## src/rtl/pipeline_ctrl_pkg.sv

```systemverilog
// rtl/pipeline_ctrl_pkg.sv - shared bus widths, exception codes, boot vector and FSM encodings
`ifndef PIPELINE_CTRL_BUS_DEFS
`define PIPELINE_CTRL_BUS_DEFS
`define EXC_TYPE_BUS_WIDTH 5
`define ADDR_BUS_WIDTH     32
`define EXC_NONE           5'h00
`define EXC_INT            5'h01
`define EXC_ADEL           5'h04
`define EXC_ADES           5'h05
`define EXC_SYS            5'h08
`define EXC_BP             5'h09
`define EXC_RI             5'h0a
`define EXC_OV             5'h0c
`define EXC_ERET           5'h0e
`define EXC_ENTRY_PC       32'hBFC00380
`define PCTRL_ST_IDLE      2'd0
`define PCTRL_ST_PEND      2'd1
`define PCTRL_ST_FLUSH     2'd2
`define PCTRL_ST_HOLD      2'd3
`endif

package pipeline_ctrl_pkg;
   localparam int EXC_W  = `EXC_TYPE_BUS_WIDTH;
   localparam int ADDR_W = `ADDR_BUS_WIDTH;

   localparam logic [EXC_W-1:0]  EXC_NONE = `EXC_NONE;
   localparam logic [EXC_W-1:0]  EXC_ERET = `EXC_ERET;
   localparam logic [ADDR_W-1:0] ENTRY_PC = `EXC_ENTRY_PC;

   localparam logic [1:0] ST_IDLE  = `PCTRL_ST_IDLE;
   localparam logic [1:0] ST_PEND  = `PCTRL_ST_PEND;
   localparam logic [1:0] ST_FLUSH = `PCTRL_ST_FLUSH;
   localparam logic [1:0] ST_HOLD  = `PCTRL_ST_HOLD;

   typedef struct packed {
      logic pc;
      logic if_s;
      logic id;
      logic ex;
      logic mem;
      logic wb;
   } stall_vec_t;
endpackage

```

## src/rtl/stall_encoder.sv

```systemverilog
// rtl/stall_encoder.sv - combinational stall priority: the deepest requesting stage holds itself and everything upstream
module stall_encoder
   import pipeline_ctrl_pkg::*;
(
   input  logic       stall_req_if_i,
   input  logic       stall_req_id_i,
   input  logic       stall_req_ex_i,
   input  logic       stall_req_mem_i,
   output stall_vec_t stall_o
);
   assign stall_o.mem  = stall_req_mem_i;
   assign stall_o.ex   = stall_req_mem_i | stall_req_ex_i;
   assign stall_o.id   = stall_req_mem_i | stall_req_ex_i | stall_req_id_i;
   assign stall_o.if_s = stall_req_mem_i | stall_req_ex_i | stall_req_id_i | stall_req_if_i;
   assign stall_o.pc   = stall_o.if_s;
   assign stall_o.wb   = 1'b0;
endmodule

```

## src/rtl/pipeline_ctrl.sv

```systemverilog
// rtl/pipeline_ctrl.sv - pipeline stall/flush controller with exception redirect FSM and stall-cycle counter
module pipeline_ctrl
   import pipeline_ctrl_pkg::*;
(
   input  logic              clk,
   input  logic              rst,
   input  logic              stall_req_if,
   input  logic              stall_req_id,
   input  logic              stall_req_ex,
   input  logic              stall_req_mem,
   input  logic [EXC_W-1:0]  exc_type_in,
   input  logic [ADDR_W-1:0] cp0_epc_in,
   output logic              stall_pc,
   output logic              stall_if,
   output logic              stall_id,
   output logic              stall_ex,
   output logic              stall_mem,
   output logic              stall_wb,
   output logic              flush,
   output logic              redirect_valid,
   output logic [ADDR_W-1:0] redirect_pc,
   output logic [31:0]       stall_cycle_cnt
);
   logic [1:0]        state_q, state_d;
   logic [EXC_W-1:0]  exc_q, exc_d;
   logic [ADDR_W-1:0] epc_q, epc_d;
   logic [31:0]       cnt_q;
   stall_vec_t        req_stall;
   stall_vec_t        stall;
   logic              in_flush;

   stall_encoder u_stall_encoder (
      .stall_req_if_i  (stall_req_if),
      .stall_req_id_i  (stall_req_id),
      .stall_req_ex_i  (stall_req_ex),
      .stall_req_mem_i (stall_req_mem),
      .stall_o         (req_stall)
   );

   assign in_flush = (state_q == ST_FLUSH);
   // The flush cycle wipes every pipeline register, so no stage may hold.
   assign stall    = in_flush ? '0 : req_stall;

   assign stall_pc  = stall.pc;
   assign stall_if  = stall.if_s;
   assign stall_id  = stall.id;
   assign stall_ex  = stall.ex;
   assign stall_mem = stall.mem;
   assign stall_wb  = stall.wb;

   assign flush           = in_flush;
   assign redirect_valid  = in_flush;
   assign redirect_pc     = !in_flush              ? '0    :
                            (exc_q == EXC_ERET)    ? epc_q : ENTRY_PC;
   assign stall_cycle_cnt = cnt_q;

   always_comb begin
      state_d = state_q;
      exc_d   = exc_q;
      epc_d   = epc_q;
      case (state_q)
         ST_IDLE: begin
            if (exc_type_in != EXC_NONE) begin
               exc_d   = exc_type_in;
               epc_d   = cp0_epc_in;
               state_d = stall_req_mem ? ST_PEND : ST_FLUSH;
            end
         end
         ST_PEND:  if (!stall_req_mem) state_d = ST_FLUSH;
         ST_FLUSH: state_d = ST_HOLD;
         // HOLD ignores the stale code still sitting in the flushed MEM register.
         ST_HOLD:  state_d = ST_IDLE;
         default:  state_d = ST_IDLE;
      endcase
   end

   always_ff @(posedge clk or negedge rst) begin
      if (!rst) begin
         state_q <= ST_IDLE;
         exc_q   <= '0;
         epc_q   <= '0;
         cnt_q   <= '0;
      end else begin
         state_q <= state_d;
         exc_q   <= exc_d;
         epc_q   <= epc_d;
         if (stall.pc) cnt_q <= cnt_q + 32'd1;
      end
   end
endmodule

```

## config.mk

```make
export PLATFORM = asap7
export DESIGN_NAME = pipeline_ctrl
export DESIGN_NICKNAME = d
export VERILOG_FILES = /design/src/rtl/pipeline_ctrl_pkg.sv /design/src/rtl/stall_encoder.sv /design/src/rtl/pipeline_ctrl.sv
export SDC_FILE = /design/constraint.sdc
export NUM_CORES = 1
export LEC_CHECK = 0
export BUFFER_PORTS_ARGS = -buffer_cell BUFx4_ASAP7_75t_R
export CAP_MARGIN = 20
export CORE_ASPECT_RATIO = 1.25
export CORE_MARGIN = 2
export CORE_UTILIZATION = 41
export CORNER = WC
export CTS_CLUSTER_SIZE = 10
export DETAILED_ROUTE_END_ITERATION = 12
export HOLD_SLACK_MARGIN = 5.0
export PLACE_DENSITY = 0.74
export SYNTH_ARGS = -nofsm -noshare
export SYNTH_HDL_FRONTEND = slang
export SYNTH_SLANG_ARGS = --single-unit
```

## constraint.sdc

```tcl
# times in ps, capacitances in fF
create_clock -name clk -period 500 [get_ports clk]
set_clock_uncertainty 15 [all_clocks]
set_input_delay 75 -clock clk [delete_from_list [all_inputs] [get_ports clk]]
set_output_delay 75 -clock clk [all_outputs]
set_load 1 [all_outputs]
```

=== Word level (Yosys, flattened, before mapping) ===
Index checks and enable logic that the tools add are counted.

* Add/subtract/negate cells: 1
* Equal/unequal tests: 6
* Multiplexer cells: 7
* Bitwise gates (word level): 3
* Reductions and logical operators: 4

{| class="wikitable"
|+ Operators with widths
! kind !! count
|-
| two-way mux 32 bit || 2
|-
| adder 32 x 1 -> 32 bit, second input constant || 1
|-
| one-hot mux 2 bit (4 select lines) || 1
|-
| two-way mux 2 bit || 3
|-
| two-way mux 6 bit || 1
|-
| == test 5 x 4 -> 1 bit, second input constant || 1
|-
| nonzero test 5 bit || 1
|-
| == test 2 bit, second input constant || 2
|-
| != test 2 bit, second input constant || 2
|-
| AND reduction 2 bit || 2
|-
| bitwise OR 1 bit || 3
|-
| == test 2 x 1 -> 1 bit, second input constant || 1
|-
| logical NOT 2 bit || 1
|}

* Register bits after elaboration: 71
* Output and inout port bits: 72
* Logic and storage cells: 25

=== Depth between registers and ports, before layout ===
Gate-level depths: netlist of the first run.

* Depth after elaboration: 4
* Depth in mapped cells: 6
* Mapped depth without buffers: 5

=== Modules after synthesis ===
From an unflattened synthesis of the first run, not the netlist that was laid out.

* Cells, all modules: 336
* Area total of the unflattened synthesis: 51.628 um2

{| class="wikitable"
|+ By module, submodules not included
! module !! times used !! cells each !! area an instance (um2) !! seq. area each (um2)
|-
| pipeline_ctrl || 1 || 329 || 51.074 || 26.915
|-
| stall_encoder || 1 || 7 || 0.554 || 0.000
|}

=== Worst setup path after synthesis of the first run ===
No wires, ideal clock.

* Path kind: register to register
* Start: register cnt_q[5] (netlist: stall_cycle_cnt[5])
* End: register cnt_q[12] (netlist: stall_cycle_cnt[12])
* Arrival time: 381.7 ps
* Required time: 450.8 ps
* Slack: 69.1 ps
* Cell stages (with the launch flop): 6
* Path buffers: 1
* Path through: DFFASRHQNx1 OR4x1 OR5x1 BUFx6f OR3x1 XNOR2x2

* Longest elaborated chain between the ends: 1

{| class="wikitable"
|+ Ends and longest elaborated chain
! item !! RTL line !! source
|-
| from (decl) || pipeline_ctrl.sv:27 || <nowiki>logic [31:0] cnt_q;</nowiki>
|-
| from (signal assigned) || pipeline_ctrl.sv:87 || <nowiki>if (stall.pc) cnt_q <= cnt_q + 32'd1;</nowiki>
|-
| adder 32 x 1 -> 32 bit || pipeline_ctrl.sv:87 ||
|}

Every way passes these cells.
A chain may end at the register's enable or synchronous reset.

=== Final worst setup path of the first run ===
* Start: register state_q[0]
* End: output port redirect_pc[30]

* Longest elaborated chain between the ends: 2

{| class="wikitable"
|+ Ends and longest elaborated chain
! item !! RTL line !! source
|-
| from (decl) || pipeline_ctrl.sv:24 || <nowiki>logic [1:0] state_q, state_d;</nowiki>
|-
| from (signal assigned) || pipeline_ctrl.sv:84 || <nowiki>state_q <= state_d;</nowiki>
|-
| == test 2 bit || pipeline_ctrl.sv:40 || <nowiki>assign in_flush = (state_q == ST_FLUSH);</nowiki>
|-
| two-way mux 32 bit || pipeline_ctrl.sv:53 || <nowiki>assign redirect_pc = !in_flush ? '0 :</nowiki>
|-
| to (decl) || pipeline_ctrl.sv:21 || <nowiki>output logic [ADDR_W-1:0] redirect_pc,</nowiki>
|}

Every way passes these cells.

==> impl_metrics.csv, run 1 <==
group,metric,value,unit
status,status,"complete, no violations",
setup_path,arrival,398,ps
synthesis,synth_compound_area_share,11.35,%
detailed_routing,first_pass_iters,4,
setup_path,r2r_start,"state_q[0]",
setup_path,rrSetupSlack,20,ps
sta,timing.fmax,2048,MHz
worst_hold_path,hp-start,"exc_type_in[2]",
synthesis,synth.avg_cell_area,0.1519,µm²
synthesis,ys_ff_latch,71,
die,die_width,14.20,µm
pwr,clkPwrFrac,16.3,%
synthesis,synth_fa_ha_area_share,0,%
layout,final_common_cell,"BUFx4",
global_routing,grt_first_pass_wirelength,1996,µm
sta,slew-limit-headroom,20.52,%
layout,utilization,60.67,%
setup_path,r2r-end,"stall_cycle_cnt[17]",
layout,antenna-diode-count,0,
synthesis,synth_xor_area_share,8.917,%
detailed_routing,vias_per_cell,6.051,
sta,finalSetupViolCount,0,
layout,nNetsFinal,629,
detailed_routing,wl_per_cell,1.960,µm
sta,worstMarginPinSlew,254.3,ps
placed_design,io_buffers,113,
die,io-pin-count,115,
clock_network,h-tree-depth,3,
setup_path,cp_max_fo,10,
worst_hold_path,hold_path_end,"exc_q[2]",
synthesis,yosysUniqueCellTypes,26,
sta,slew_violations,0,
pwr,irDropWorstVdd,0.003805,V
pwr,swShare,35.44,%
clock_network,cts_tree,"built",
layout,area_delta_synth_final,42.75,%
layout,mostFrequentLayoutCells,"BUFx4, DFFASRHQNx1, TIEHIx1",
worst_hold_path,min_path_type,"input pin to flop",
placed_design,gp_congestion,0.5499,
pwr,p_comb_share,45.7,%
sta,fin_crit_sh,97.66,%
pwr,power,604.8,µW
clock_network,cts.sinks,71,
setup_path,worstPathRequired,410,ps
die,die_h,16.75,µm
sta,hold_viol,0,
synthesis,yosysWarnings,1,
detailed_routing,drc_errors,0,
global_routing,grt_max_degree,75,
placed_design,dp_hpwl,1010,µm
detailed_routing,drt_iter0_markers,95,
clock_network,clk_latency,91,ps
clock_network,clk_root_buffer_cell,"BUFx4",
setup_path,critPathLaunch,"state_q[0]",
synthesis,seq_area_frac_synth,50.49,%
synthesis,async_reset_ff_share,100.0,%
synthesis,ys.flop_type,"DFFASRHQNx1",
setup_path,worst-setup-path-type,"flop to output pin",
synthesis,synth_comb_area_leader,"simple AND/OR/NAND/NOR gates",
detailed_routing,drt-total-wl,1337,µm
detailed_routing,num_vias,4127,
synthesis,synth_cells,351,
synthesis,synth-simple-area-share,23.03,%
die,core_area,125.4,µm²
pwr,powerDensity,7948,mW/mm²
setup_path,crit_path_end_kind,"output pin",
synthesis,synth.cell_area,53.30,µm²
pwr,internal_power,389.6,µW
clock_network,clkTransAtPathRegs,33,ps
die,start_util,42.50,%
die,design.die.area,237.8,µm²
global_routing,grtUsageTotal,6.527,%
sta,rsz0062_at_grt,"true",
sta,timing.hold.ws,10.58,ps
detailed_routing,postRouteAntennaNets,0,
die,num_rows,46,
global_routing,grt-ovfl-total,0,
layout,drive_above_1_share,39.66,%
clock_network,cts_buffers,9,
setup_path,critPathLaunchType,"flop",
pwr,p_sw,214.3,µW
job,drv_cap,0,
sta,fin_crit,488.3,ps
pwr,cellLeakagePower,0.8689,µW
clock_network,cts_buffer_depth,2,
setup_path,reg2reg_depth,6,
worst_hold_path,min_path_cells,3,
pwr,pwr-share-seq,37.9,%
global_routing,grt_pass1_vias,3721,
==> per-layer routing <==
metal / part of all wire, % / wire (µm) / global-route usage, %
M7: 0 / 0 / 0
M6: 0 / 0 / 0
M5: 4.4 / 59 / 2.473
M4: 13 / 178 / 2.757
M3: 46 / 615 / 11.98
M2: 36 / 483 / 14.95
==> power by group through the flow <==
stage / Combinational (µW) / Clock [µW] / Sequential, µW
floorplan: 175 / 0 / 229
global placement: 252 / 0 / 232
detailed placement: 256 / 0 / 233
CTS: 261 / 100 / 230
global route: 292 / 105 / 232
finish: 277 / 98.9 / 229
==> critical path: stages (launching register included) <==
cell         delay (ps)
DFFASRHQNx1         117
NAND2x2              37
INVx3                20
NAND2x2              31
BUFx12f              38
NOR2x1               17
BUFx4                44
==> Yosys cell counts (all sizes together), types with 2 or more instances <==
cell / number / area, µm²
NAND2: 7 / 0.6124
BUF: 19 / 1.516
OA21: 5 / 0.5103
OR2: 7 / 0.6124
AND2: 4 / 0.3499
XNOR2: 29 / 4.753
OAI21: 9 / 1.050
OR5: 9 / 1.064
NOR2: 56 / 4.899
INV: 39 / 1.706
OR4: 30 / 3.076
AO21: 32 / 2.799
AOI21: 12 / 1.400
AO221: 2 / 0.2916
OR3: 15 / 1.312
DFFASRHQN: 71 / 26.91
==> through the flow <==
| step | cell area, µm² | cells | setup TNS, ps | setup slack, ps |
|---|---|---|---|---|
| after floorplan | 56.37 | 421 | 0 | 69.06 |
| after global placement | 70.17 | 620 | 0 | 53.69 |
| after detailed placement | 70.17 | 620 | 0 | 48.21 |
| after CTS | 72.56 | 638 | -0.1572 | -0.08299 |
| after global routing | 76.09 | 682 | -111.5 | -7.560 |
| final | 76.09 | 682 | 0 | 11.69 |
==> cell type report <==
type / count / area (µm²)
multi-input cells: 220 / 23.27
clock buffers: 14 / 1.852
tie cells: 72 / 3.149
clock inverters: 1 / 0.08748
flip-flops and latches: 71 / 26.91
inverters: 39 / 1.750
repair buffers: 173 / 16.39
well taps: 92 / 2.683
fillers: 636 / 49.32
==> state kept, by name, indices dropped and copies added, names as in the netlist <==
| register | flops |
|---|---|
| epc_q | 32 |
| exc_q | 5 |
| stall_cycle_cnt | 32 |
| state_q | 2 |
==> repair_timing <==
action | CTS | global route
pin swaps | 2 | 3
hold buffers | 1 | 31
cloned | 0 | 2
setup endpoints to repair | 36 | 34
hold endpoints to repair | 1 | 31
resized for setup | 7 | 11
setup buffers | 2 | 11
==> logic make-up after synthesis <==
group / count (synthesis)
other: 2
AO/OA/AOI/OAI: 60
flip-flops: 71
buffers and inverters: 58
AND/OR/NAND/NOR: 131
XOR/XNOR: 29
==> how the worst max path moves through the flow <==
stage                     endpoint  cells after the start  slack, ps
5_1_grt                   stall_if                      5         -8
3_3_place_gp   stall_cycle_cnt[25]                      5         54
6_report           redirect_pc[30]                      6         12
2_1_floorplan  stall_cycle_cnt[12]                      5         69
4_1_cts            redirect_pc[17]                      6      -0.08
3_5_place_dp   stall_cycle_cnt[21]                      5         48
Note: power is estimated with default switching activity, not from simulation.
==> inputs of run 2 (changes only) <==
- ABC_AREA: unset -> 1
- CORE_UTILIZATION: 41 -> 55
- PLACE_DENSITY: 0.74 -> 0.9
==> run 2 against run 1 <==
The flow now finishes with violations (negative setup slack). Worst hold slack better by 3.2 ps. Wire length rose by 15%. Synthesized cell count increased by 28%.
==> impl_metrics.csv, run 2 <==
group,metric,value,unit
global_routing,grtUsageTotal,8.015,%
die,core_area,109.7,µm²
setup_path,arrival,410,ps
pwr,powerDensity,7368,mW/mm²
die,die_width,13.52,µm
clock_network,cts_buffers,9,
sta,slew_violations,0,
detailed_routing,drc_errors,0,
synthesis,synth_commonest_cells,"NOR2x1, DFFASRHQNx1, INVx1",
layout,final_cells,762,
detailed_routing,wl_m3,831,µm
layout,mostFrequentLayoutCells,"BUFx4, NOR2x1, DFFASRHQNx1, TIEHIx1, INVx1",
pwr,power,626.9,µW
sta,rsz0062_at_grt,"true",
clock_network,clk_latency,92,ps
layout,final_common_cell,"BUFx4",
die,num_rows,43,
status,violations,"negative setup slack",
setup_path,cp_max_fo,5,
clock_network,h-tree-depth,3,
layout,drive_above_1_share,36.09,%
synthesis,synthTopCellsByArea,"DFFASRHQNx1, NOR2x1, NAND2x1, AO21x1, INVx1",
detailed_routing,drt_iter0_markers,102,
global_routing,grt_pass1_vias,4400,
synthesis,async_reset_ff_share,100.0,%
sta,fin_crit,500.4,ps
synthesis,ys_ff_latch,71,
layout,utilization,77.55,%
detailed_routing,wl_per_cell,2.021,µm
synthesis,synth_top_cell_area_share,43.19,%
sta,finalSetupViolCount,2,
synthesis,synth_top_cell_by_area,"DFFASRHQNx1",
clock_network,cts_tree,"built",
setup_path,path_buf_inv,2,
synthesis,synth_cells,451,
clock_network,clkTransAtPathRegs,37,ps
sta,worstMarginPinSlew,250.2,ps
synthesis,synth.avg_cell_area,0.1382,µm²
synthesis,synth.cell_area,62.32,µm²
placed_design,gp_congestion,0.5711,
setup_path,path_cells,"OR3x1 -> NOR2x2 -> NAND2x2 -> BUFx6f -> NOR2x1 -> BUFx4f",
detailed_routing,vias_per_cell,6.091,
synthesis,synth_most_common_cell,"NOR2x1",
setup_path,crit_path_end_kind,"output pin",
detailed_routing,drt-total-wl,1540,µm
setup_path,worstPathRequired,410,ps
sta,worst_slack,-0.3605,ps
detailed_routing,postRouteAntennaNets,0,
detailed_routing,m2_length,444,µm
layout,nNetsFinal,714,
global_routing,grt_first_pass_wirelength,2204,µm
die,design.die.area,215.0,µm²
synthesis,seq_area_frac_synth,43.19,%
clock_network,cts.sinks,71,
die,die_h,15.90,µm
die,start_util,56.80,%
synthesis,yosysWarnings,1,
sta,timing.hold.ws,13.74,ps
setup_path,crit_family,"simple AND/OR/NAND/NOR gates",
setup_path,worst-setup-path-type,"flop to output pin",
sta,hold_viol,0,
worst_hold_path,min_path_type,"input pin to flop",
status,status,"finished with violations",
placed_design,io_buffers,113,
detailed_routing,route.m4.wl,172,µm
global_routing,grt_max_degree,65,
placed_design,dp_hpwl,1096,µm
sta,fin_crit_sh,100.1,%
layout,area_delta_synth_final,36.55,%
layout,antenna-diode-count,0,
detailed_routing,first_pass_iters,4,
setup_path,critPathLaunchType,"flop",
pwr,irDropWorstVdd,0.002726,V
sta,slew-limit-headroom,21.83,%
job,drv_cap,0,
global_routing,grt-ovfl-total,0,
clock_network,clk_root_buffer_cell,"BUFx4",
die,io-pin-count,115,
synthesis,ys.flop_type,"DFFASRHQNx1",
clock_network,cts_buffer_depth,2,
setup_path,cp_slowest_cell,"DFFASRHQNx1",
setup_path,cpPeakStageDelay,104,ps
placed_design,place_inst,713,
detailed_routing,num_vias,4641,
synthesis,yosysUniqueCellTypes,28,
pwr,cellLeakagePower,0.9995,µW
sta,timing.fmax,1999,MHz
run 2: cell types whose count changed after synthesis, sizes merged, moves of 16 or more:
| cell | before | now |
|---|---|---|
| NOR2 | 56 | 109 |
| XOR2 | 0 | 16 |
| NAND2 | 7 | 47 |
| XNOR2 | 29 | 0 |
| OR4 | 30 | 0 |
| INV | 39 | 68 |
run 2: path summary, 6_finish.rpt:
check	to	depth (start not counted)	slack (ps)	from
worst max-delay path	redirect_pc[11]	6	-0.4	exc_q[3]
worst max register to register	stall_cycle_cnt[20]	8	53	state_q[0]
max in group asynchronous	stall_cycle_cnt[14]	3	324	rst
worst min register to register	stall_cycle_cnt[2]	1	85	stall_cycle_cnt[2]
min in group asynchronous	stall_cycle_cnt[7]	2	25	rst
worst min-delay path	state_q[0]	3	14	stall_req_mem
run 2: report_power, final:
group          leakage, µW  internal (µW)  switching, µW
clock network       0.0270           35.8           51.4
logic                0.806            153            154
registers            0.166            186           45.5
run 2: cell families (layout without fill, tap and decap cells):
group           after synthesis  after routing  share of synthesized area (%)
simple gates                207            207                          33.76
buf+inv                      85            240                          7.628
other cells                   2             72                         0.1404
compound gates               70             70                          11.04
flops                        71             71                          43.19
xor+xnor                     16             16                          4.235
run 2: timing repair:
item | 4_1_cts | 5_1_grt
endpoints found under the hold margin | 17 | 9
pin swaps | 0 | 3
gates cloned | 0 | 3
resized for setup | 8 | 69
setup endpoints to repair | 35 | 35
setup buffers | 3 | 1
hold buffers | 17 | 9
run 2: through the flow:
stage               setup slack, ps  area (µm²)  TNS, ps
floorplan                     110.9       65.38        0
global placement              62.41       78.63        0
detailed placement            46.32       78.63        0
CTS                          0.5987       81.88        0
global route                 -16.70       85.09   -234.0
finish                      -0.3605       85.09  -0.6477
run 2: area by class of cell:
class / instances / area (µm²)
Clock buffer: 10 / 1.094
Clock inverter: 6 / 0.5395
Fill cell: 498 / 24.63
Inverter: 68 / 3.106
Multi-Input combinational cell: 293 / 31.67
Sequential cell: 71 / 26.91
Tap cell: 86 / 2.508
Tie cell: 72 / 3.149
Timing Repair Buffer: 156 / 16.11
run 2: routing by layer:
| layer | vias to the layer above | track usage, % | part of all wire (%) |
|---|---|---|---|
| M7 | - | 0 | 0 |
| M6 | 0 | 0 | 0 |
| M5 | 0 | 2.676 | 5.9 |
| M4 | 95 | 3.790 | 11 |
| M3 | 322 | 17.71 | 54 |
| M2 | 2485 | 14.69 | 29 |
| M1 | 1739 | - | - |
run 2: tightest hold or removal path, stage by stage:
cell	delay (ps)
BUFx4	38
NAND2x1	20
OAI21x1	14
==> inputs of run 3 (changes only) <==
- MAX_ROUTING_LAYER: unset -> M5
==> run 3 against run 2 <==
The run now ends clean. Cell area is 1.1% lower. Non-clock buffer count up 2. Utilization is 0.82 points lower. Final cell count grew 0.26%. Worst hold slack worse by 3.5 ps. Critical endpoint is now redirect_pc[12].
==> impl_metrics.csv, run 3 (same netlist as run 2, synthesis figures left out) <==
group,metric,value,unit
setup_path,arrival,404,ps
layout,antenna-diode-count,0,
placed_design,io_buffers,113,
layout,mostFrequentLayoutCells,"BUFx4, NOR2x1, DFFASRHQNx1, TIEHIx1, INVx1",
setup_path,critPathLaunchType,"flop",
clock_network,clk_latency,93,ps
global_routing,grt-ovfl-total,0,
sta,timing.hold.ws,10.25,ps
setup_path,r2r_start,"state_q[0]",
pwr,internal_power,377.7,µW
layout,fillCellCount,501,
pwr,irDropWorstVdd,0.002932,V
worst_hold_path,min_path_type,"input pin to flop",
detailed_routing,drt_iter0_markers,141,
sta,fin_crit_sh,98.76,%
setup_path,cp_slowest_cell,"DFFASRHQNx1",
pwr,swShare,39.24,%
pwr,p_sw,244.6,µW
detailed_routing,vias_per_cell,6.021,
pwr,clkPwrFrac,14.1,%
die,core_area,109.7,µm²
global_routing,grt_first_pass_wirelength,2197,µm
die,io-pin-count,115,
setup_path,cpPeakStageDelay,101,ps
die,die_h,15.90,µm
sta,fin_crit,493.8,ps
setup_path,path_cells,"OR3x1 -> NOR2x2 -> NAND2x2 -> BUFx6f -> NOR2x1 -> BUFx4f",
detailed_routing,wl_per_cell,1.910,µm
setup_path,crit_path_end_kind,"output pin",
global_routing,grtUsageTotal,10.36,%
setup_path,cp_max_fo,5,
layout,area_delta_synth_final,35.10,%
detailed_routing,drt-total-wl,1459,µm
clock_network,cts_buffer_depth,2,
setup_path,critPathLaunch,"exc_q[1]",
pwr,p_comb_share,49.5,%
die,design.die.area,215.0,µm²
job,drv_cap,0,
clock_network,cts_tree,"built",
global_routing,grt_max_degree,65,
clock_network,h-tree-depth,3,
detailed_routing,drc_errors,0,
clock_network,cts.sinks,71,
clock_network,clk_root_buffer_cell,"BUFx4",
sta,worstMarginPinSlew,267.2,ps
die,start_util,56.80,%
global_routing,grt_pass1_vias,4473,
placed_design,dp_hpwl,1103,µm
sta,timing.fmax,2025,MHz
sta,slew_violations,0,
pwr,powerDensity,7403,mW/mm²
sta,finalSetupViolCount,0,
worst_hold_path,hp-start,"exc_type_in[1]",
detailed_routing,first_pass_iters,4,
pwr,cellLeakagePower,0.9615,µW
sta,rsz0062_at_grt,"true",
clock_network,cts_buffers,9,
die,num_rows,43,
layout,stdcell_area,84.18,µm²
setup_path,worstPathRequired,410,ps
sta,slew-limit-headroom,16.49,%
pwr,pwr-share-seq,36.4,%
sta,hold_viol,0,
status,status,"complete, no violations",
layout,drive_above_1_share,34.51,%
placed_design,post_dp_cell_area,78.63,µm²
die,die_width,13.52,µm
detailed_routing,num_vias,4600,
setup_path,worst-setup-path-type,"flop to output pin",
detailed_routing,postRouteAntennaNets,0,
layout,final_common_cell,"BUFx4",
clock_network,clkTransAtPathRegs,35,ps
placed_design,gp_congestion,0.6243,
layout,nNetsFinal,716,
==> run 3: cell types whose count changed in the layout (fill, tap and decap cells not counted) <==
cell    delta
BUFx6f    -12
NOR2x1    +12
NOR2x2    -12
BUFx4f    +11
BUFx2      +2
BUFx10     +1
BUFx4      +1
BUFx8      -1
INVx5      +1
INVx6      -1
==> run 3: worst max-delay path, delay by kind of cell, from the launching register on <==
family        cells  cell delay [ps]
buf+inv           2               72
simple gates      4              137
flops             1              101
==> run 3: cell type report <==
type                            instances  area [µm²]  share of cell area [%]
Inverter                               68       3.106                   3.689
Clock inverter                          6      0.5249                  0.6235
Tie cell                               72       3.149                   3.741
Timing Repair Buffer                  158       15.89                   18.88
Clock buffer                           10       1.123                   1.334
Multi-Input combinational cell        293       30.97                   36.79
Sequential cell                        71       26.91                   31.97
Tap cell                               86       2.508                   2.979
==> run 3: metal layers <==
metal  GRT usage [%]  wire length, µm  up-vias
M6                 -                0        0
M7                 -                0        -
M1                 -                -     1744
M2             14.82              441     2485
M5             3.207               93        0
M4             3.586              145       88
M3             17.09              779      283
==> run 3: metrics by stage <==
step	std cells	util [%]	TNS, ps	setup WS, ps	power [µW]
final	764	76.73	0	6.214	623.2
after global routing	764	76.73	-121.6	-9.555	646.1
after CTS	750	74.71	0	0.2883	611.8
after detailed placement	713	71.67	0	50.63	520.1
after global placement	713	71.67	0	62.41	514.0
after floorplan	521	-	0	110.9	445.4
==> run 3: repair_timing <==
action	in CTS	in global routing
gates resized for setup	8	44
pin swaps	1	3
hold endpoints to repair	18	8
setup endpoints to repair	35	35
cloned	0	3
hold buffers	18	7
setup buffers	3	4
==> run 3: final timing paths <==
path,end,slack [ps],depth (start not counted)
hold / removal,exc_q[1],10,2
hold reg to reg,stall_cycle_cnt[2],84,1
setup / recovery,redirect_pc[12],6,6
setup reg to reg,stall_cycle_cnt[20],58,8
min in group asynchronous,stall_cycle_cnt[7],19,2
max in group asynchronous,stall_cycle_cnt[27],324,3
==> run 3: power by group through the flow <==
stage | Clock (µW) | Sequential [µW] | Combinational (µW)
detailed placement | 0 | 229 | 291
CTS | 88.1 | 226 | 298
floorplan | 0 | 225 | 221
global placement | 0 | 228 | 286
finish | 87.9 | 227 | 308
global route | 93.2 | 230 | 323
